This design was run with a modified .lib file in place of the original IHP SG13G2 PDK's. Gate delays, capacitances and power were changed (see the excerpt below), so these are not the results of the original IHP SG13G2. The PDK's .lef, .gds and wire RC files are unchanged.

### config.mk
export PLATFORM = ihp-sg13g2
export DESIGN_NAME = couchand_byte_alu
export DESIGN_NICKNAME = d
export VERILOG_FILES = /design/src/rtl/couchand_byte_alu.sv
export SDC_FILE = /design/constraint.sdc
export NUM_CORES = 1
export LEC_CHECK = 0
export ABC_CLOCK_PERIOD_IN_PS = 4000
export BUFFER_PORTS_ARGS = -buffer_cell sg13g2_buf_2
export CAP_MARGIN = 10
export CORE_MARGIN = 22
export CORE_UTILIZATION = 62
export DETAILED_ROUTE_END_ITERATION = 6
export HOLD_SLACK_MARGIN = 0.02
export LIB_FILES = /design/modified/sg13g2_stdcell_typ_1p20V_25C.lib
export PLACE_DENSITY = 0.92
export SLEW_MARGIN = 40
export SYNTH_ARGS = -nofsm -noshare
export SYNTH_HDL_FRONTEND = slang
export SYNTH_SLANG_ARGS = --single-unit
### constraint.sdc
create_clock -name clk -period 4 [get_ports clk]
set_input_delay 0.8 -clock clk [delete_from_list [all_inputs] [get_ports clk]]
set_output_delay 0.8 -clock clk [all_outputs]
set_load 0.005 [all_outputs]
### src/rtl/couchand_byte_alu.sv
// couchand_byte_alu: byte-wide registered ALU (A, B, R, carry, zero) for a Tiny Tapeout tile.
// Optional macro ACC_WRITEBACK_EN: every execute also writes its result back into A.
module couchand_byte_alu (
    input  logic       clk,
    input  logic       rst_n,
    input  logic       ena,
    input  logic [7:0] ui_in,
    output logic [7:0] uo_out,
    input  logic [7:0] uio_in,
    output logic [7:0] uio_out,
    output logic [7:0] uio_oe
);
    logic [7:0] a_q, a_d, b_q, b_d, r_q, r_d;
    logic       c_q, c_d, z_q, z_d;
    logic [1:0] cmd;
    logic [3:0] op;
    logic [8:0] res;
    logic       unused;

    assign cmd     = uio_in[5:4];
    assign op      = uio_in[3:0];
    assign unused  = &{1'b0, uio_in[7:6]};
    assign uo_out  = r_q;
    assign uio_out = {c_q, z_q, 6'd0};
    assign uio_oe  = 8'b1100_0000;

    // Opcode decode: bit 8 is the new carry, bits 7:0 the new result; subtraction borrow falls out of bit 8.
    always_comb begin
        res = {1'b0, b_q};
        case (op)
            4'h0: res = {1'b0, a_q} + {1'b0, b_q};
            4'h1: res = {1'b0, a_q} + {1'b0, b_q} + {8'd0, c_q};
            4'h2: res = {1'b0, a_q} - {1'b0, b_q};
            4'h3: res = {1'b0, a_q} - {1'b0, b_q} - {8'd0, c_q};
            4'h4: res = {1'b0, a_q & b_q};
            4'h5: res = {1'b0, a_q | b_q};
            4'h6: res = {1'b0, a_q ^ b_q};
            4'h7: res = {1'b0, ~a_q};
            4'h8: res = {a_q[7], a_q[6:0], 1'b0};
            4'h9: res = {a_q[0], 1'b0, a_q[7:1]};
            4'ha: res = {a_q[0], a_q[7], a_q[7:1]};
            4'hb: res = {a_q[7], a_q[6:0], a_q[7]};
            4'hc: res = {a_q[0], a_q[0], a_q[7:1]};
            4'hd: res = {1'b0, a_q} + 9'd1;
            4'he: res = {1'b0, a_q} - 9'd1;
            default: res = {1'b0, b_q};
        endcase
    end

    // Command handling: loads touch only their operand, execute updates R and both flags.
    always_comb begin
        a_d = a_q;
        b_d = b_q;
        r_d = r_q;
        c_d = c_q;
        z_d = z_q;
        if (ena) begin
            a_d = (cmd == 2'b01) ? ui_in : a_q;
            b_d = (cmd == 2'b10) ? ui_in : b_q;
            if (cmd == 2'b11) begin
                r_d = res[7:0];
                c_d = res[8];
                z_d = (res[7:0] == 8'd0);
`ifdef ACC_WRITEBACK_EN
                a_d = res[7:0];
`else
                a_d = a_q;
`endif
            end
        end
    end

    // State registers; the harness-named rst_n is an active-high asynchronous reset.
    always_ff @(posedge clk or posedge rst_n) begin
        if (rst_n) begin
            a_q <= 8'd0;
            b_q <= 8'd0;
            r_q <= 8'd0;
            c_q <= 1'b0;
            z_q <= 1'b0;
        end else begin
            a_q <= a_d;
            b_q <= b_d;
            r_q <= r_d;
            c_q <= c_d;
            z_q <= z_d;
        end
    end
endmodule

### ihp-sg13g2_excerpts/config.mk
# From ihp-sg13g2/config.mk (excerpt)
# A value set with ?= is a default, which the design's own settings replace.
export DONT_USE_CELLS += \
sg13g2_lgcp_1 \
sg13g2_sighold \
sg13g2_slgcp_1 \
sg13g2_dfrbp_2
export IO_PLACER_V ?= Metal2
export IO_PLACER_H ?= Metal3
export CORE_MARGIN ?= 17.5
export PLACE_DENSITY ?= 0.65
export MIN_ROUTING_LAYER    ?= Metal2
export MAX_ROUTING_LAYER    ?= Metal5
### ihp-sg13g2_excerpts/tech.lef
# From ihp-sg13g2/lef/sg13g2_tech.lef (excerpt)
LAYER Metal2
  TYPE ROUTING ;
  DIRECTION VERTICAL ;
  PITCH 0.48 ;
  WIDTH 0.20 ;
END Metal2
LAYER Metal3
  TYPE ROUTING ;
  DIRECTION HORIZONTAL ;
  PITCH 0.42 ;
  WIDTH 0.20 ;
END Metal3
LAYER Metal4
  TYPE ROUTING ;
  DIRECTION VERTICAL ;
  PITCH 0.48 ;
  WIDTH 0.20 ;
END Metal4
LAYER Metal5
  TYPE ROUTING ;
  DIRECTION HORIZONTAL ;
  PITCH 0.42 ;
  WIDTH 0.20 ;
END Metal5
# From ihp-sg13g2/lef/sg13g2_stdcell.lef (excerpt)
SITE CoreSite
  CLASS CORE ;
  SIZE 0.48 BY 3.78 ;
END CoreSite
### ihp-sg13g2_excerpts/setRC.tcl
# From ihp-sg13g2/setRC.tcl (excerpt)
# kohm/um and pF/um, for estimates until the routed wires are extracted.
set_layer_rc -layer Metal2 -resistance 2.53519E-03 -capacitance 1.69121E-04
set_layer_rc -layer Metal3 -resistance 1.54329E-03 -capacitance 1.82832E-04
set_layer_rc -layer Metal4 -resistance 6.31424E-04 -capacitance 1.66454E-04
set_layer_rc -layer Metal5 -resistance 6.84051E-04 -capacitance 8.57431E-05
set_wire_rc -signal -resistance 2.07259E-03 -capacitance 1.73072E-04
set_wire_rc -clock -resistance 2.48603E-03 -capacitance 1.44812E-04
### ihp-sg13g2_excerpts/modified/cells.lib
/* modified .lib: these are not the original PDK's values */
/* Excerpt of the modified library that the flow read. It holds, for a selection of cell families,
   the type with the most total area after synthesis of the first run. It also covers part of the
   worst setup path after synthesis of the first run. Delay tables are given for some arcs of that
   path, cut to the rows and columns near its slews and loads. Of an arc's conditions, only those
   that set its delay on the path are kept. Further tables are examples, with their first few index
   points only. Other cells, attributes and tables are omitted. */
/* /design/modified/sg13g2_stdcell_typ_1p20V_25C.lib (modified) */
library (sg13g2_stdcell_typ_1p20V_25C) {
  delay_model : table_lookup;
  capacitive_load_unit (1,pf);
  leakage_power_unit : "1pW";
  time_unit : "1ns";
  voltage_unit : "1V";
  input_threshold_pct_fall : 50;
  input_threshold_pct_rise : 50;
  nom_voltage : 1.2;
  output_threshold_pct_fall : 50;
  output_threshold_pct_rise : 50;
  slew_lower_threshold_pct_fall : 20;
  slew_lower_threshold_pct_rise : 20;
  slew_upper_threshold_pct_fall : 80;
  slew_upper_threshold_pct_rise : 80;
  power_lut_template (POWER_7x7ds1) {
    variable_1 : input_transition_time;
    variable_2 : total_output_net_capacitance;
  }
  lu_table_template (TIMING_DELAY_7x7ds1) {
    variable_1 : input_net_transition;
    variable_2 : total_output_net_capacitance;
  }
  power_lut_template (passive_POWER_7x1ds1) {
    variable_1 : input_transition_time;
  }
  cell (sg13g2_a221oi_1) {
    area : 14.5152;
    cell_leakage_power : 186.27;
    pin (Y) {
      direction : "output";
      function : "!((A1*A2)+(B1*B2)+C1)";
      timing () {
        related_pin : "A2";
        timing_sense : negative_unate;
        timing_type : combinational;
        when : "(A1 * B1 * !B2 * !C1)";
        cell_rise (TIMING_DELAY_7x7ds1) {
          index_1 ("0.0966, 0.174, 0.3294");
          index_2 ("0.001, 0.0234, 0.039");
          values ( \
            "0.200999, 0.472234, 0.657774", \
            "0.228758, 0.50385, 0.689685", \
            "0.270306, 0.560978, 0.748989" \
          );
        }
      }
    }
    pin (A1) {
      direction : "input";
      capacitance : 0.00341153;
      rise_capacitance : 0.00338244;
      fall_capacitance : 0.00344063;
    }
    pin (A2) {
      direction : "input";
      capacitance : 0.00345284;
      rise_capacitance : 0.00350837;
      fall_capacitance : 0.00339732;
    }
    pin (B1) {
      direction : "input";
      capacitance : 0.00336321;
      rise_capacitance : 0.00335364;
      fall_capacitance : 0.00337278;
    }
    pin (B2) {
      direction : "input";
      capacitance : 0.00347368;
      rise_capacitance : 0.00354804;
      fall_capacitance : 0.00339933;
    }
    pin (C1) {
      direction : "input";
      capacitance : 0.00328429;
      rise_capacitance : 0.00337338;
      fall_capacitance : 0.00319519;
    }
  }
  cell (sg13g2_and2_1) {
    area : 9.072;
    cell_leakage_power : 145.867;
    pin (X) {
      direction : "output";
      function : "(A*B)";
    }
    pin (A) {
      direction : "input";
      capacitance : 0.00315277;
      rise_capacitance : 0.00315502;
      fall_capacitance : 0.00315052;
    }
    pin (B) {
      direction : "input";
      capacitance : 0.00314479;
      rise_capacitance : 0.00321098;
      fall_capacitance : 0.0030786;
    }
  }
  cell (sg13g2_and3_1) {
    area : 12.7008;
    pin (X) {
      direction : "output";
      function : "(A*B*C)";
      timing () {
        related_pin : "A";
        timing_sense : positive_unate;
        timing_type : combinational;
        cell_rise (TIMING_DELAY_7x7ds1) {
          index_1 ("0.0186, 0.0966, 0.174");
          index_2 ("0.001, 0.0234");
          values ( \
            "0.116871, 0.21516", \
            "0.15821, 0.257163", \
            "0.188304, 0.289253" \
          );
        }
      }
    }
    pin (A) {
      direction : "input";
      capacitance : 0.00314429;
      rise_capacitance : 0.00313546;
      fall_capacitance : 0.00315311;
    }
    pin (B) {
      direction : "input";
      capacitance : 0.00311787;
      rise_capacitance : 0.0031701;
      fall_capacitance : 0.00306564;
    }
    pin (C) {
      direction : "input";
      capacitance : 0.00312788;
      rise_capacitance : 0.003195;
      fall_capacitance : 0.00306075;
    }
  }
  cell (sg13g2_buf_1) {
    area : 7.2576;
    cell_leakage_power : 118.039;
    pin (X) {
      direction : "output";
      function : "A";
      timing () {
        related_pin : "A";
        timing_sense : positive_unate;
        timing_type : combinational;
        cell_rise (TIMING_DELAY_7x7ds1) {
          index_1 ("0.0186, 0.0966, 0.174");
          index_2 ("0.001, 0.0234, 0.039");
          values ( \
            "0.0511919, 0.118774, 0.163658", \
            "0.0854635, 0.153705, 0.198661", \
            "0.106902, 0.175902, 0.220773" \
          );
        }
      }
      internal_power () {
        related_pin : "A";
        rise_power (POWER_7x7ds1) {
          index_1 ("0.0186, 0.0966, 0.174");
          index_2 ("0.001, 0.0234");
          values ( \
            "0.00382866, 0.00410336", \
            "0.00364684, 0.003872", \
            "0.0036723, 0.00383747" \
          );
        }
      }
    }
    pin (A) {
      direction : "input";
      capacitance : 0.00230866;
      rise_capacitance : 0.00233858;
      fall_capacitance : 0.00227873;
    }
  }
  cell (sg13g2_dfrbpq_1) {
    area : 48.9888;
    cell_leakage_power : 551.357;
    pin (Q) {
      direction : "output";
      function : "IQ";
      timing () {
        related_pin : "CLK";
        timing_sense : non_unate;
        timing_type : rising_edge;
        cell_rise (TIMING_DELAY_7x7ds1) {
          index_1 ("0.0186, 0.0966");
          index_2 ("0.001, 0.0234, 0.039");
          values ( \
            "0.211021, 0.299101, 0.357577", \
            "0.261742, 0.350598, 0.409231" \
          );
        }
      }
    }
    pin (CLK) {
      direction : "input";
      capacitance : 0.00276968;
      rise_capacitance : 0.00296935;
      fall_capacitance : 0.00253673;
      internal_power () {
        rise_power (passive_POWER_7x1ds1) {
          index_1 ("0.0186, 0.0966, 0.174");
          values ( \
            "0.00751182, 0.00724914, 0.00726709" \
          );
        }
      }
    }
    pin (D) {
      direction : "input";
      capacitance : 0.00141962;
      rise_capacitance : 0.00140953;
      fall_capacitance : 0.00142972;
    }
    pin (RESET_B) {
      direction : "input";
      capacitance : 0.00508666;
      rise_capacitance : 0.00509659;
      fall_capacitance : 0.00507838;
    }
    ff (IQ,IQN) {
      clear : "RESET_B'";
      clocked_on : "CLK";
      next_state : "D";
    }
  }
  cell (sg13g2_inv_1) {
    area : 5.4432;
    cell_leakage_power : 70.5636;
    pin (Y) {
      direction : "output";
      function : "!(A)";
      timing () {
        related_pin : "A";
        timing_sense : negative_unate;
        timing_type : combinational;
        cell_rise (TIMING_DELAY_7x7ds1) {
          index_1 ("0.0186, 0.0966");
          index_2 ("0.001, 0.0234");
          values ( \
            "0.0271454, 0.112064", \
            "0.0525801, 0.16814" \
          );
        }
      }
    }
    pin (A) {
      direction : "input";
      capacitance : 0.0025807;
      rise_capacitance : 0.00262728;
      fall_capacitance : 0.00253414;
    }
  }
  cell (sg13g2_mux2_1) {
    area : 18.144;
    cell_leakage_power : 391.679;
    pin (X) {
      direction : "output";
      function : "(!S*A0)+(S*A1)";
      timing () {
        related_pin : "A0";
        timing_sense : positive_unate;
        timing_type : combinational;
        cell_rise (TIMING_DELAY_7x7ds1) {
          index_1 ("0.0186, 0.0966, 0.174");
          index_2 ("0.001, 0.0234");
          values ( \
            "0.104979, 0.198819", \
            "0.152169, 0.246451", \
            "0.184282, 0.27975" \
          );
        }
      }
    }
    pin (A0) {
      direction : "input";
      capacitance : 0.00236347;
      rise_capacitance : 0.00239956;
      fall_capacitance : 0.00232737;
    }
    pin (A1) {
      direction : "input";
      capacitance : 0.00245192;
      rise_capacitance : 0.00248787;
      fall_capacitance : 0.00241597;
    }
    pin (S) {
      direction : "input";
      capacitance : 0.00429276;
      rise_capacitance : 0.0043321;
      fall_capacitance : 0.00425343;
    }
  }
  cell (sg13g2_nand2_1) {
    area : 7.2576;
    cell_leakage_power : 93.4324;
    pin (Y) {
      direction : "output";
      function : "!(A*B)";
    }
    pin (A) {
      direction : "input";
      capacitance : 0.00360741;
      rise_capacitance : 0.00365955;
      fall_capacitance : 0.00355528;
    }
    pin (B) {
      direction : "input";
      capacitance : 0.00372265;
      rise_capacitance : 0.00387004;
      fall_capacitance : 0.00357525;
    }
  }
  cell (sg13g2_nand4_1) {
    area : 10.8864;
    pin (Y) {
      direction : "output";
      function : "!(A*B*C*D)";
      timing () {
        related_pin : "C";
        timing_sense : negative_unate;
        timing_type : combinational;
        cell_fall (TIMING_DELAY_7x7ds1) {
          index_1 ("0.0186, 0.0966, 0.174, 0.3294");
          index_2 ("0.001, 0.0234");
          values ( \
            "0.124328, 0.403669", \
            "0.164599, 0.45075", \
            "0.192738, 0.491677", \
            "0.234302, 0.565186" \
          );
        }
      }
    }
    pin (A) {
      direction : "input";
      capacitance : 0.00358879;
      rise_capacitance : 0.00362809;
      fall_capacitance : 0.00354947;
    }
    pin (B) {
      direction : "input";
      capacitance : 0.00376292;
      rise_capacitance : 0.00388373;
      fall_capacitance : 0.00364211;
    }
    pin (C) {
      direction : "input";
      capacitance : 0.00378634;
      rise_capacitance : 0.00392303;
      fall_capacitance : 0.00364965;
    }
    pin (D) {
      direction : "input";
      capacitance : 0.00374917;
      rise_capacitance : 0.00390159;
      fall_capacitance : 0.00359677;
    }
  }
  cell (sg13g2_nor2_1) {
    area : 7.2576;
    cell_leakage_power : 166.676;
    pin (Y) {
      direction : "output";
      function : "!(A+B)";
    }
    pin (A) {
      direction : "input";
      capacitance : 0.00270621;
      rise_capacitance : 0.00268084;
      fall_capacitance : 0.00273157;
    }
    pin (B) {
      direction : "input";
      capacitance : 0.00259796;
      rise_capacitance : 0.00266357;
      fall_capacitance : 0.00253235;
    }
  }
  cell (sg13g2_nor4_2) {
    area : 21.7728;
    pin (Y) {
      direction : "output";
      function : "!(A+B+C+D)";
      timing () {
        related_pin : "A";
        timing_sense : negative_unate;
        timing_type : combinational;
        cell_rise (TIMING_DELAY_7x7ds1) {
          index_1 ("0.174, 0.3294");
          index_2 ("0.001, 0.0468");
          values ( \
            "0.249902, 0.703596", \
            "0.286777, 0.759538" \
          );
        }
      }
    }
    pin (A) {
      direction : "input";
      capacitance : 0.0051254;
      rise_capacitance : 0.00506619;
      fall_capacitance : 0.00518461;
    }
    pin (B) {
      direction : "input";
      capacitance : 0.00508827;
      rise_capacitance : 0.00507283;
      fall_capacitance : 0.00510371;
    }
    pin (C) {
      direction : "input";
      capacitance : 0.00504813;
      rise_capacitance : 0.00507313;
      fall_capacitance : 0.00502313;
    }
    pin (D) {
      direction : "input";
      capacitance : 0.00492523;
      rise_capacitance : 0.00508963;
      fall_capacitance : 0.00476084;
    }
  }
  cell (sg13g2_o21ai_1) {
    area : 9.072;
    cell_leakage_power : 265.944;
    pin (Y) {
      direction : "output";
      function : "!((A1+A2)*B1)";
      timing () {
        related_pin : "A2";
        timing_sense : negative_unate;
        timing_type : combinational;
        cell_rise (TIMING_DELAY_7x7ds1) {
          index_1 ("0.0186, 0.0966, 0.174");
          index_2 ("0.001, 0.0234, 0.039");
          values ( \
            "0.0736896, 0.272619, 0.407907", \
            "0.110751, 0.31751, 0.453242", \
            "0.136763, 0.361362, 0.497646" \
          );
        }
      }
      internal_power () {
        related_pin : "B1";
        rise_power (POWER_7x7ds1) {
          index_1 ("0.0186, 0.0966, 0.174");
          index_2 ("0.001, 0.0234, 0.039");
          values ( \
            "0.00124282, 0.0016197, 0.00161411", \
            "0.00113027, 0.00144649, 0.00147509", \
            "0.00123908, 0.00134034, 0.0014404" \
          );
        }
      }
    }
    pin (A1) {
      direction : "input";
      capacitance : 0.00300068;
      rise_capacitance : 0.00308312;
      fall_capacitance : 0.00291824;
    }
    pin (A2) {
      direction : "input";
      capacitance : 0.00297313;
      rise_capacitance : 0.00313951;
      fall_capacitance : 0.00280676;
    }
    pin (B1) {
      direction : "input";
      capacitance : 0.00285657;
      rise_capacitance : 0.00293666;
      fall_capacitance : 0.00277648;
    }
  }
  cell (sg13g2_or3_1) {
    area : 12.7008;
    cell_leakage_power : 142.65;
    pin (X) {
      direction : "output";
      function : "(A+B+C)";
      timing () {
        related_pin : "A";
        timing_sense : positive_unate;
        timing_type : combinational;
        cell_rise (TIMING_DELAY_7x7ds1) {
          index_1 ("0.0186, 0.0966");
          index_2 ("0.001, 0.0234");
          values ( \
            "0.11491, 0.235311", \
            "0.187687, 0.308789" \
          );
        }
      }
    }
    pin (A) {
      direction : "input";
      capacitance : 0.00295742;
      rise_capacitance : 0.00296948;
      fall_capacitance : 0.00294537;
    }
    pin (B) {
      direction : "input";
      capacitance : 0.0028815;
      rise_capacitance : 0.00292339;
      fall_capacitance : 0.0028396;
    }
    pin (C) {
      direction : "input";
      capacitance : 0.00273951;
      rise_capacitance : 0.0028493;
      fall_capacitance : 0.00262973;
    }
  }
  cell (sg13g2_tiehi) {
    area : 7.2576;
    cell_leakage_power : 73.1633;
    pin (L_HI) {
      direction : "output";
      function : "1";
    }
  }
  cell (sg13g2_xnor2_1) {
    area : 14.5152;
    cell_leakage_power : 218.139;
    pin (Y) {
      direction : "output";
      function : "!(A^B)";
      timing () {
        related_pin : "B";
        timing_sense : non_unate;
        timing_type : combinational;
        cell_rise (TIMING_DELAY_7x7ds1) {
          index_1 ("0.0966, 0.174");
          index_2 ("0.001, 0.0234");
          values ( \
            "0.101843, 0.291901", \
            "0.125803, 0.338171" \
          );
        }
      }
    }
    pin (A) {
      direction : "input";
      capacitance : 0.00528448;
      rise_capacitance : 0.00531568;
      fall_capacitance : 0.00525328;
    }
    pin (B) {
      direction : "input";
      capacitance : 0.00478301;
      rise_capacitance : 0.00480303;
      fall_capacitance : 0.00476299;
    }
  }
}
The following results are with the modified .lib, not the original.
== Yosys cells after proc, flatten, opt, wreduce, memory -nomap -nowiden ==
Index checks and enable logic that the tools add are counted.

* Register bits after elaboration: 26
* Output and inout port bits: 24

* Add/sub/neg operators: 6
* Equality and inequality tests: 17
* Muxes and demuxes: 1
* Bitwise logic cells: 5
* Reduce and logical (&&, ||, !) cells: 5

{| class="wikitable"
|+ Operators with widths
! operator !! count
|-
| $pmux 9 s15 || 1
|-
| $eq 4x4->1 const B || 7
|-
| $eq 4x3->1 const B || 4
|-
| $add 8x1->9 const B || 1
|-
| $add 8x8->9 || 1
|-
| $add 9x1->9 || 1
|-
| $sub 8x1->9 const B || 1
|-
| $sub 8x8->9 || 1
|-
| $sub 9x1->9 || 1
|-
| $and 8x8->8 || 1
|-
| $eq 4x2->1 const B || 2
|-
| $logic_not 8->1 || 1
|-
| $not 8->8 || 1
|-
| $or 8x8->8 || 1
|-
| $xor 8x8->8 || 1
|-
| $eq 2x2->1 const B || 2
|-
| $eq 4x1->1 const B || 1
|-
| $logic_not 4->1 || 1
|-
| $reduce_and 2->1 || 2
|-
| $reduce_and 3->1 || 1
|-
| $eq 2x1->1 const B || 1
|-
| $not 1->1 || 1
|}

== Longest topological paths before layout ==
Gate-level depths: netlist of the first run.

* Depth after elaboration: 4
* Mapped depth: 12

== Worst setup path before layout of the first run ==
No wires, ideal clock.

* Path kind: input-to-reg
* Start: input port uio_in[1]
* End: register z_q
* Arrival: 2.823 ns
* Data required time: 3.813 ns
* Slack: 0.990 ns
* Cell stages on the path: 9
* Path buffers: 1
* Cell sequence: buf_1 > xnor2_1 > a21oi_1 > a221oi_1 > and3_1 > nand4_1 > nor4_2 > nand4_1 > o21ai_1

* Longest elaborated chain between the ends: 3
* Elaborated cells between the ends (all ways): 17
* Those cells by class: 14 x eq/ne; 1 x mux; 2 x reduce/logical

{| class="wikitable"
|+ Ends and longest elaborated chain
! element !! RTL line !! source
|-
| start: declaration || 9 || <nowiki>input logic [7:0] uio_in,</nowiki>
|-
| $eq 4x4->1, or another cell as far along || 30 || <nowiki>case (op)</nowiki>
|-
| $pmux 9 s15 * || 30 ||
|-
| $logic_not 8->1 * || 63 || <nowiki>z_d = (res[7:0] == 8'd0);</nowiki>
|-
| end signal: assignment || 86 || <nowiki>z_q <= z_d;</nowiki>
|-
| end: declaration || 14 || <nowiki>logic c_q, c_d, z_q, z_d;</nowiki>
|}

Every way passes the cells marked *; elsewhere a longest branch is shown, timed or not.
A chain may end at the register's enable or synchronous reset.

== Worst setup path in the final report of the first run ==
Ends and elaborated chain as after synthesis.

== The excerpt's cells in the synthesized netlist of the first run ==
{| class="wikitable"
|+ Instances and area
! cell !! count !! area of all instances (um2)
|-
| dfrbpq_1 || 26 || 1273.7
|-
| o21ai_1 || 68 || 616.9
|-
| buf_1 || 58 || 420.9
|-
| nand2_1 || 50 || 362.9
|-
| nor2_1 || 50 || 362.9
|-
| xnor2_1 || 24 || 348.4
|-
| mux2_1 || 16 || 290.3
|-
| a221oi_1 || 19 || 275.8
|-
| and2_1 || 19 || 172.4
|-
| nand4_1 || 14 || 152.4
|-
| inv_1 || 22 || 119.8
|-
| and3_1 || 9 || 114.3
|-
| or3_1 || 6 || 76.2
|-
| nor4_2 || 2 || 43.5
|-
| tiehi || 1 || 7.3
|-
| other types (16) || 170 || 1752.1
|-
| all cells || 554 || 6389.7
|}

== Slew, load and delay along the worst setup path after synthesis of the first run ==
No wires, ideal clock.

* Path kind: input-to-reg
* Input arrival: 0.8000 ns

{| class="wikitable"
|+ Arc by arc
! cell !! timing arc !! transitions !! input transition (ns) !! fanout !! load (pF) !! arc delay (ns)
|-
| buf_1 || A->X || rise->rise || 0.0000 || 8 || 0.0233 || 0.1102
|-
| xnor2_1 || B->Y || rise->rise || 0.1063 || 6 || 0.0195 || 0.2643
|-
| a21oi_1 || A2->Y || rise->fall || 0.2613 || 7 || 0.0237 || 0.3232
|-
| a221oi_1 || A2->Y || fall->rise || 0.2414 || 1 || 0.0031 || 0.2736
|-
| and3_1 || A->X || rise->rise || 0.1628 || 2 || 0.0073 || 0.2123
|-
| nand4_1 || C->Y || rise->fall || 0.0674 || 1 || 0.0052 || 0.2025
|-
| nor4_2 || A->Y || fall->rise || 0.1885 || 1 || 0.0039 || 0.2824
|-
| nand4_1 || C->Y || rise->fall || 0.1923 || 1 || 0.0028 || 0.2220
|-
| o21ai_1 || A2->Y || fall->rise || 0.1477 || 1 || 0.0014 || 0.1319
|}

* Arrival: 2.8226 ns
* Data required time: 3.8127 ns
* Slack: 0.9901 ns

The following results are with the modified .lib, not the original.
==> results of run 1 <==
sequential cells by signal (all words and copies together), names as in the netlist:
name and flops:
c_q 1, uo_out 8, a_q 8, b_q 8
z_q 1
kinds of logic (layout without fill, tap and decap cells):
logic type	count (synthesis)	after routing	synth area share [%]
AO/OA/AOI/OAI	147	147	23.8
buffers and inverters	85	102	9.74
flip-flops	26	26	19.9
XOR/XNOR	31	31	7.04
multiplexers	16	16	4.54
AND/OR/NAND/NOR	247	247	34.8
other	2	14	0.227
layer usage:
| layer | vias up | GRT usage (%) | share of wire (%) |
|---|---|---|---|
| Metal2 | 1932 | 24.6 | 42 |
| Metal5 | - | 0 | 0.44 |
| Metal3 | 379 | 15.1 | 44 |
| Metal1 | 1995 | - | - |
| Metal4 | 10 | 0.894 | 14 |
cell usage after synthesis, drive strengths merged, types with 14 or more instances:
| cell type | instances | area (sq um) |
|---|---|---|
| nor2b | 15 | 136 |
| nand2b | 16 | 145 |
| a22oi | 17 | 184 |
| mux2 | 16 | 290 |
| nand3 | 19 | 172 |
| nand4 | 14 | 152 |
| and2 | 19 | 172 |
| nor3 | 23 | 209 |
| dfrbpq | 26 | 1270 |
| a21oi | 29 | 263 |
| a21o | 14 | 178 |
| nand2 | 50 | 363 |
| o21ai | 68 | 617 |
| xnor2 | 24 | 348 |
| a221oi | 19 | 276 |
| nor2 | 50 | 363 |
| inv | 22 | 120 |
| buf | 63 | 503 |
power by group through the flow:
stage               Combinational, W  Clock [W]  Sequential, W
global route                0.000588   0.000121       0.000329
CTS                         0.000528   0.000111       0.000323
floorplan                   0.000425          0       0.000303
global placement            0.000504          0       0.000324
finish                      0.000543   0.000112       0.000323
detailed placement          0.000524          0       0.000326
final cells by class:
type | count | area share [%]
clock buffer | 7 | 1.37
inverter | 22 | 1.80
multi-input combinational | 441 | 67.4
sequential | 26 | 19.2
tie | 14 | 1.53
timing repair buffer | 73 | 8.69
worst max path at each step:
stage | end | slack, ns
after detailed placement | z_q | 0.29
after global routing | z_q | 0.26
final | z_q | 0.38
after floorplan | z_q | 0.99
after global placement | z_q | 0.49
after CTS | z_q | 0.50
worst reg2reg max path, stage delays in order (launching register included):
cell             delay, ns
sg13g2_dfrbpq_1       0.31
sg13g2_buf_1          0.17
sg13g2_nor2_1         0.40
sg13g2_nor2_1         0.30
sg13g2_o21ai_1        0.32
sg13g2_xor2_1         0.22
sg13g2_a22oi_1        0.21
sg13g2_nand4_1        0.48
sg13g2_nor4_2         0.38
sg13g2_nand4_1        0.28
sg13g2_o21ai_1        0.17
through the flow:
stage	total power (W)	util (%)	setup slack [ns]
finish	0.000978	66.7	0.378
global route	0.00104	66.7	0.259
CTS	0.000962	66.7	0.504
detailed placement	0.000851	65.8	0.287
global placement	0.000828	65.8	0.487
floorplan	0.000728	-	0.990
==> reports/results.ini, run 1 <==
[outcome]
outcome=completed

[die]
initial_core_util_pct=64.2
number_of_ports_placed_on_the_die_boundary=43
die-area_sq_um=21200
chipHeight_um=146
floorplan.tapcells=0
core-area_sq_um=9950
row_count=26
fp.dieW_um=146

[detailed_routing]
detail_route.iter0.violations=479
routedWlPerCell_um=26.7
via_per_inst=7.40
route.detailed.drc=0
vias=4316
metal4_routed_wirelength_mm=2.12
detailedRoute.firstPassIterationCount=5
drtAntennaViolNets=0
wirelength_mm=15.6
metal3WireLength_mm=6.77
drt-metal2-wl_mm=6.60

[global_routing]
overflow=0
number_of_global_route_vias_before_repair=3936
global_route_wire_length_before_repair_mm=24.6
antenna_violations_before_repair=0
pin_count_of_the_biggest_net_entering_global_routing=9
global_route.usage.total_pct=9.83

[cts]
max-clock-path-buffers=2
worstSkewPairLatency_ns=0.22
number_of_cts_inserted_buffers=5
tritoncts=done
post_cts.resized_instances=0
cts.root.buffer_cell=sg13g2_buf_4
ctsHtreeMaxLevel=2
cts-hold-fix-buffers=0
post_cts.repair.setup_buffers=0
cts.reportedPaths.clkPinSlew_ns=0.05
clock_sinks=26

[worst_setup_path]
setup.reg_to_reg.worst_slack_ns=0.57
ff2ff_path_depth=10
crit-reg2reg-capture=z_q
cp_data_arrival_time_ns=3.64
crit_path_start_kind=input port
cpLargestDelayFamily=simple AND/OR/NAND/NOR gates
cp-end-kind=flip-flop
path_buf_inv=4
critical_path.startpoint=uio_in[1]
critPathMaxStageDelay_ns=0.50
critical_path_cell_count=13
timing.critical_path.cells=buf_2 > buf_1 > buf_1 > buf_1 > nor3_1 > a21oi_1 > o21ai_1 > a21o_1 > a221oi_1 > nand4_1 > nor4_2 > nand4_1 > o21ai_1
timing.critical_path.fanout_max=8
slowest_stage=sg13g2_nand4_1
path_class=in -> reg
timing.critical_path.required_ns=4.01
cpMostUsedCell=sg13g2_buf_1
worst_r2r_startpoint=b_q[1]

[timing]
fmaxAchievable_ghz=0.276
final_cycle_utilization_of_the_critical_path_pct=90.5
rsz0062_at_grt=false
timing.slew.headroom_pct=70.9
fin_worst_hold_slack_ns=0.409
drv_fanout=0
report.final.slew_viol_count=0
setup_viol=0
final.setup.tns_ns=0
worst-slew-pin-transition_ns=0.729
period_needed_ns=3.62
fin_skew_ns=0.0170
finalHoldViolations=0

[min_path]
holdCritPathClass=reg -> reg
worst_hold_startpoint=uo_out[5]
min_path_cells=2
worstHoldEndpoint=uo_out[5]

[final_layout]
syn_to_final_growth_pct=3.95
mostFrequentLayoutCells=68 x sg13g2_o21ai_1, 50 x sg13g2_nand2_1, 50 x sg13g2_nor2_1
antenna-diode-count=0
area.sequential_sq_um=1270
final_cell_area_sq_um=6640
multi_input_comb_area_sq_um=4480
count_of_non_filler_cells_in_the_finished_layout=583
nFillCells=532
drive_gt1_share_pct=6.00
nets=602
layout_commonest_cell=sg13g2_o21ai_1

[synthesis]
syn_area_sq_um=6390
ys.warnings.count=1
synth_seq_area_share_pct=19.9
postSynth.topFlopCell=sg13g2_dfrbpq_1
synthDistinctLibCells=31
post_synth_inst_count=554
synth_seq_cells=26
avgSynthCellArea_sq_um=11.5

[placed_design]
placed_cells=576
gp_congestion=0.549
io_buffers=26
place_area_sq_um=6550
dp_hpwl_mm=12.4

[pwr]
power.static_leakage_nw=301
switching_share_pct=45.6
p_int_w=0.000532
pwr-share-seq_pct=33.0
power_frac_comb_pct=55.5
powerDensity_nw_per_um2=147
peakVddDrop_mv=1.61
clkPwrFrac_pct=11.4
switchingPower_w=0.000446

[run]
drv_cap=0

(Power assumes the default switching activity.)
==> inputs of run 2 (changes only) <==
--- a/config.mk
+++ b/config.mk
@@ -5,15 +5,15 @@
 export SDC_FILE = /design/constraint.sdc
 export NUM_CORES = 1
 export LEC_CHECK = 0
-export ABC_CLOCK_PERIOD_IN_PS = 4000
+export ABC_CLOCK_PERIOD_IN_PS = 3200
 export BUFFER_PORTS_ARGS = -buffer_cell sg13g2_buf_2
 export CAP_MARGIN = 10
 export CORE_MARGIN = 22
-export CORE_UTILIZATION = 62
+export CORE_UTILIZATION = 56
 export DETAILED_ROUTE_END_ITERATION = 6
 export HOLD_SLACK_MARGIN = 0.02
 export LIB_FILES = /design/modified/sg13g2_stdcell_typ_1p20V_25C.lib
-export PLACE_DENSITY = 0.92
+export PLACE_DENSITY = 0.79
 export SLEW_MARGIN = 40
 export SYNTH_ARGS = -nofsm -noshare
 export SYNTH_HDL_FRONTEND = slang
==> constraint.sdc (replaced) <==
create_clock -name clk -period 3.2 [get_ports clk]
set_input_delay 0.64 -clock clk [delete_from_list [all_inputs] [get_ports clk]]
set_output_delay 0.64 -clock clk [all_outputs]
set_load 0.005 [all_outputs]
The following results are with the modified .lib, not the original.
==> reports/results.ini, run 2 (same netlist as run 1, synthesis figures left out) <==
[timing]
fin_skew_ns=0.0151  ; -0.00189 ns
final.setup.tns_ns=0  ; unchanged
fmaxAchievable_ghz=0.335
worst-slew-pin-transition_ns=0.628  ; -0.101 ns
setup_viol=0  ; unchanged
fin_worst_hold_slack_ns=0.416  ; +0.00622 ns
period_needed_ns=2.99
timing.slew.headroom_pct=74.9  ; +4.0 points
post-route-worst-setup-slack_ns=0.213  ; -0.165 ns
rsz0062_at_grt=false
finalHoldViolations=0  ; unchanged
report.final.slew_viol_count=0  ; unchanged
final_cycle_utilization_of_the_critical_path_pct=93.3
drv_fanout=0  ; unchanged

[worst_setup_path]
timing.critical_path.fanout_max=7  ; -1
cp_data_arrival_time_ns=3.00  ; -0.64 ns
timing.critical_path.required_ns=3.22  ; -0.79 ns
path_class=reg -> reg
crit_path_start_kind=flip-flop
cp-end-kind=flip-flop

[final_layout]
antenna-diode-count=0  ; unchanged
drive_gt1_share_pct=6.77  ; +0.76 points
layout_commonest_cell=sg13g2_o21ai_1
mostFrequentLayoutCells=68 x sg13g2_o21ai_1, 65 x sg13g2_buf_1, 50 x sg13g2_nand2_1
utilization_pct=60.5  ; -6.2 points
nets=625  ; +3.8%
syn_to_final_growth_pct=6.76
count_of_non_filler_cells_in_the_finished_layout=606  ; +3.9%

[global_routing]
number_of_global_route_vias_before_repair=3863  ; -1.9%
antenna_violations_before_repair=0  ; unchanged
global_route_wire_length_before_repair_mm=24.4  ; -0.91%
overflow=0  ; unchanged
global_route.usage.total_pct=9.38  ; -0.45 points
pin_count_of_the_biggest_net_entering_global_routing=9  ; unchanged

[cts]
max-clock-path-buffers=2  ; unchanged
worstSkewPairLatency_ns=0.22  ; about the same
tritoncts=done
cts.reportedPaths.clkPinSlew_ns=0.05  ; about the same
ctsHtreeMaxLevel=2  ; unchanged
clock_sinks=26  ; unchanged
number_of_cts_inserted_buffers=5  ; unchanged
cts.root.buffer_cell=sg13g2_buf_4
cts-hold-fix-buffers=0  ; unchanged

[pwr]
peakVddDrop_mv=4.37  ; +170%
power.static_leakage_nw=388  ; +29%
powerDensity_nw_per_um2=180  ; +22%

[outcome]
outcome=completed

[detailed_routing]
detailedRoute.firstPassIterationCount=5  ; unchanged
metal4_routed_wirelength_mm=1.45  ; -32%
wirelength_mm=15.8  ; +1.8%
via_per_inst=7.03  ; -5.1%
vias=4258  ; -1.3%
routedWlPerCell_um=26.1  ; -2.1%
drtAntennaViolNets=0  ; unchanged
detail_route.iter0.violations=458  ; -4.4%
drt-metal2-wl_mm=7.27  ; +10%
metal3WireLength_mm=7.07  ; +4.4%
route.detailed.drc=0  ; unchanged

[die]
initial_core_util_pct=56.7  ; -7.5 points
number_of_ports_placed_on_the_die_boundary=43  ; unchanged
row_count=28  ; +7.7%
fp.dieW_um=151  ; +3.6%
chipHeight_um=151  ; +3.6%
core-area_sq_um=11300  ; +13%
die-area_sq_um=22700  ; +7.4%
floorplan.tapcells=0  ; unchanged

[placed_design]
io_buffers=26  ; unchanged
dp_hpwl_mm=13.0  ; +4.2%
setup_slack_placement_ns=0.113  ; -0.174 ns
gp_congestion=0.527  ; -4.0%
placed_cells=596  ; +3.5%

[min_path]
holdCritPathClass=reg -> reg

[run]
drv_cap=0  ; unchanged

[run 2: cell types whose count changed in the layout (fill, tap and decap cells not counted)]
cell,previous run,this run
sg13g2_nor2_2,0,1
sg13g2_buf_2,28,33
sg13g2_nor2_1,50,49
sg13g2_buf_1,47,65
[run 2: area by class of cell]
| cell class | instances | area (sq um) |
|---|---|---|
| clock buffers | 7 | 90.7 |
| fillers | 660 | 4460 |
| inverters | 22 | 120 |
| multi-input cells | 441 | 4480 |
| flip-flops and latches | 26 | 1270 |
| tie cells | 14 | 102 |
| repair buffers | 96 | 753 |
[run 2: metrics by stage]
step	instance area, sq um	total power [W]
floorplan	6480	0.000910
global placement	6710	0.00105
detailed placement	6710	0.00108
CTS	6800	0.00121
global route	6820	0.00131
finish	6820	0.00123
[run 2: final timing paths]
kind	start	to	slack, ns	cells past startpoint
min in group asynchronous	rst_n	a_q[7]	0.81	2
max in group asynchronous	rst_n	uo_out[4]	1.81	4
worst min-delay path	uo_out[5]	uo_out[5]	0.42	2
worst max-delay path	a_q[1]	z_q	0.21	10
worst min register to register	uo_out[5]	uo_out[5]	0.42	2
worst max register to register	a_q[1]	z_q	0.21	10
[run 2: metal layers]
layer | vias up | part of all wire, % | GRT usage, %
Metal5 | - | 0.31 | 0
Metal4 | 9 | 9.2 | 0.292
Metal3 | 257 | 45 | 14.5
Metal2 | 1954 | 46 | 23.9
Metal1 | 2038 | - | -
[run 2: critical path, cell delays in order (launching register included)]
cell             delay, ns
sg13g2_dfrbpq_1       0.34
sg13g2_buf_1          0.19
sg13g2_and2_1         0.23
sg13g2_a221oi_1       0.15
sg13g2_o21ai_1        0.40
sg13g2_or3_1          0.34
sg13g2_a21o_1         0.17
sg13g2_nand4_1        0.28
sg13g2_nor4_2         0.27
sg13g2_nand4_1        0.27
sg13g2_o21ai_1        0.15
[run 2: where the power goes]
group / internal [W] / total (W) / switching (W)
combinational: 0.000270 / 0.000690 / 0.000420
clock: 0.0000470 / 0.000134 / 0.0000871
sequential: 0.000356 / 0.000404 / 0.0000483
total: 0.000673 / 0.00123 / 0.000555
[run 2: repair_timing]
item	in CTS	in global routing
resized for setup	0	1
setup endpoints to repair	0	1
setup buffers	0	3
==> inputs of run 3 (changes only) <==
--- a/config.mk
+++ b/config.mk
@@ -5,15 +5,17 @@
 export SDC_FILE = /design/constraint.sdc
 export NUM_CORES = 1
 export LEC_CHECK = 0
+export ABC_AREA = 1
 export ABC_CLOCK_PERIOD_IN_PS = 3200
 export BUFFER_PORTS_ARGS = -buffer_cell sg13g2_buf_2
 export CAP_MARGIN = 10
+export CORE_ASPECT_RATIO = 1.5
 export CORE_MARGIN = 22
-export CORE_UTILIZATION = 56
+export CORE_UTILIZATION = 49
 export DETAILED_ROUTE_END_ITERATION = 6
 export HOLD_SLACK_MARGIN = 0.02
 export LIB_FILES = /design/modified/sg13g2_stdcell_typ_1p20V_25C.lib
-export PLACE_DENSITY = 0.79
+export PLACE_DENSITY = 0.72
 export SLEW_MARGIN = 40
 export SYNTH_ARGS = -nofsm -noshare
 export SYNTH_HDL_FRONTEND = slang
The following results are with the modified .lib, not the original.
==> reports/results.ini, run 3 <==
[outcome]
outcome=completed

[detailed_routing]
route.detailed.drc=0  ; unchanged
drtAntennaViolNets=0  ; unchanged
wirelength_mm=11.3  ; -28%
vias=3170  ; -26%
routedWlPerCell_um=21.0  ; -19%
via_per_inst=5.88  ; -16%
detail_route.iter0.violations=282  ; -38%
detailedRoute.firstPassIterationCount=4  ; -1

[min_path]
holdCritPathClass=reg -> reg

[synthesis]
ys.warnings.count=1  ; unchanged
postSynth.topFlopCell=sg13g2_dfrbpq_1
avgSynthCellArea_sq_um=11.3  ; -1.6%
yosys.area.top_type_share_pct=24.6  ; +4.6 points
synth_seq_area_share_pct=24.6  ; +4.6 points
synth_seq_cells=26  ; unchanged
synth.most_common_cell=sg13g2_inv_1
synthDistinctLibCells=34  ; +9.7%
syn_area_sq_um=5190  ; -19%
yosys.area.top_type=sg13g2_dfrbpq_1
synth_common_cells=70 x sg13g2_inv_1, 63 x sg13g2_nand2_1, 60 x sg13g2_o21ai_1
post_synth_inst_count=457  ; -18%
synth.area.top_cells=sg13g2_dfrbpq_1 25%, sg13g2_o21ai_1 10%, sg13g2_nand2_1 8.8%

[global_routing]
global_route_wire_length_before_repair_mm=17.4  ; -29%
antenna_violations_before_repair=0  ; unchanged
global_route.usage.total_pct=7.15  ; -2.2 points
number_of_global_route_vias_before_repair=2896  ; -25%
pin_count_of_the_biggest_net_entering_global_routing=9  ; unchanged
overflow=0  ; unchanged

[cts]
cts-hold-fix-buffers=0  ; unchanged
tritoncts=done
max-clock-path-buffers=2  ; unchanged
worstSkewPairLatency_ns=0.20  ; -0.02 ns
clock_sinks=26  ; unchanged
cts.root.buffer_cell=sg13g2_buf_4
number_of_cts_inserted_buffers=5  ; unchanged
cts.reportedPaths.clkPinSlew_ns=0.05  ; about the same
ctsHtreeMaxLevel=2  ; unchanged

[worst_setup_path]
timing.critical_path.fanout_max=4  ; -3
crit_path_start_kind=input port
path_class=in -> reg
cp-end-kind=flip-flop
timing.critical_path.required_ns=3.22  ; about the same
cpMostUsedCell=sg13g2_o21ai_1
timing.critical_path.cells=buf_2 > inv_2 > nand2_2 > nor2_2 > buf_1 > nand2_1 > o21ai_1 > o21ai_1 > o21ai_1 > o21ai_1 > o21ai_1 > a21oi_1 > xnor2_1 > buf_1 > o21ai_1 > nor2_2 > o21ai_1
critPathMaxStageDelay_ns=0.23  ; -0.17 ns
slowest_stage=sg13g2_o21ai_1
cp_data_arrival_time_ns=2.99  ; about the same

[timing]
timing.slew.headroom_pct=83.7  ; +8.7 points
drv_fanout=0  ; unchanged
fin_skew_ns=0.00536  ; -0.00975 ns
worst-slew-pin-transition_ns=0.409  ; -0.219 ns
period_needed_ns=2.97  ; -0.0172 ns
finalHoldViolations=0  ; unchanged
rsz0062_at_grt=true
final_cycle_utilization_of_the_critical_path_pct=92.8  ; -0.54 points
final.setup.tns_ns=0  ; unchanged
fmaxAchievable_ghz=0.337  ; +0.58%
report.final.slew_viol_count=0  ; unchanged
setup_viol=0  ; unchanged

[run]
drv_cap=0  ; unchanged

[final_layout]
final_cell_area_sq_um=5780  ; -15%
count_of_non_filler_cells_in_the_finished_layout=539  ; -11%
nFillCells=657  ; -0.45%
drive_gt1_share_pct=15.2  ; +8.4 points
antenna-diode-count=0  ; unchanged
layout_commonest_cell=sg13g2_inv_1
nets=558  ; -11%
mostFrequentLayoutCells=69 x sg13g2_inv_1, 63 x sg13g2_nand2_1, 60 x sg13g2_o21ai_1
syn_to_final_growth_pct=11.5

[pwr]
switchingPower_w=0.000429  ; -23%
clkPwrFrac_pct=11.7  ; +0.8 points
peakVddDrop_mv=2.50  ; -43%
powerDensity_nw_per_um2=178  ; -1.1%
power_frac_comb_pct=49.5  ; -6.6 points
pwr-share-seq_pct=38.8  ; +5.9 points
switching_share_pct=41.6  ; -3.6 points
p_int_w=0.000601  ; -11%
power.static_leakage_nw=390  ; +0.52%

[die]
floorplan.tapcells=0  ; unchanged
chipHeight_um=170  ; +13%
number_of_ports_placed_on_the_die_boundary=43  ; unchanged
die-area_sq_um=21800  ; -4.4%
row_count=33  ; +18%
fp.dieW_um=128  ; -15%
core-area_sq_um=10400  ; -7.6%
initial_core_util_pct=49.8  ; -6.9 points

[placed_design]
io_buffers=26  ; unchanged
dp_hpwl_mm=9.46  ; -27%
place_area_sq_um=5490  ; -18%
gp_congestion=0.500  ; -5.2%
placed_cells=515  ; -14%

-- run 3: cells by family (layout without fill, tap and decap cells) --
group | count (synthesis) | after routing | synth area share, %
AND/OR/NAND/NOR | 168 | 168 | 26.6
AO/OA/AOI/OAI | 115 | 115 | 21.6
buffers and inverters | 109 | 179 | 16.4
XOR/XNOR | 35 | 35 | 9.80
flip-flops | 26 | 26 | 24.6
other | 2 | 14 | 0.280
multiplexers | 2 | 2 | 0.700
-- run 3: final cells by class --
cell class | count | area [sq um] | share of cell area, %
multi-input combinational | 320 | 3110 | 53.7
clock buffer | 7 | 90.7 | 1.57
sequential | 26 | 1280 | 22.1
inverter | 75 | 430 | 7.43
tie | 14 | 102 | 1.76
timing repair buffer | 97 | 778 | 13.5
-- run 3: critical path, delay by kind of cell --
kind	cells	cell delay (ns)
buffers and inverters	4	0.37
and+or+nand+nor	4	0.45
AOI/OAI and AO/OA	8	1.37
xor gates and xnor gates	1	0.19
-- run 3: path summary, 6_finish.rpt --
| path | start | endpoint | slack (ns) | depth (start not counted) |
|---|---|---|---|---|
| setup / recovery | uio_in[0] | uo_out[7] | 0.23 | 17 |
| min in group asynchronous | rst_n | b_q[0] | 0.84 | 2 |
| hold / removal | uo_out[0] | uo_out[0] | 0.40 | 2 |
| setup reg to reg | a_q[0] | uo_out[7] | 0.25 | 15 |
| max in group asynchronous | rst_n | a_q[5] | 1.81 | 4 |
| hold reg to reg | uo_out[0] | uo_out[0] | 0.40 | 2 |
-- run 3: power by group through the flow --
stage | Combinational, W | Sequential (W) | Clock, W
final | 0.000510 | 0.000400 | 0.000120
after global routing | 0.000567 | 0.000407 | 0.000134
after CTS | 0.000471 | 0.000400 | 0.000124
after detailed placement | 0.000468 | 0.000404 | 0
after global placement | 0.000459 | 0.000401 | 0
after floorplan | 0.000389 | 0.000382 | 0
-- run 3: what timing repair did --
item	4_1_cts	5_1_grt
setup buffers	0	17
resized for setup	0	14
endpoints found under the setup margin	0	5
-- run 3: per-layer routing --
| layer | vias to the layer above | global-route usage [%] | wire length [um] |
|---|---|---|---|
| Metal1 | 1623 | - | - |
| Metal2 | 1374 | 19.9 | 5790 |
| Metal5 | - | 0 | 12 |
| Metal4 | 2 | 0.326 | 1340 |
| Metal3 | 171 | 9.64 | 4200 |
-- run 3: per-stage QoR --
step	power (W)	hold slack, ns	worst slack [ns]	util (%)
finish	0.00103	0.404	0.230	55.5
global route	0.00111	0.442	-0.0810	55.5
CTS	0.000995	0.408	0.0912	53.6
detailed placement	0.000872	0.389	-0.0967	52.7
global placement	0.000860	0.385	-0.0537	52.7
floorplan	0.000771	0.380	0.348	-
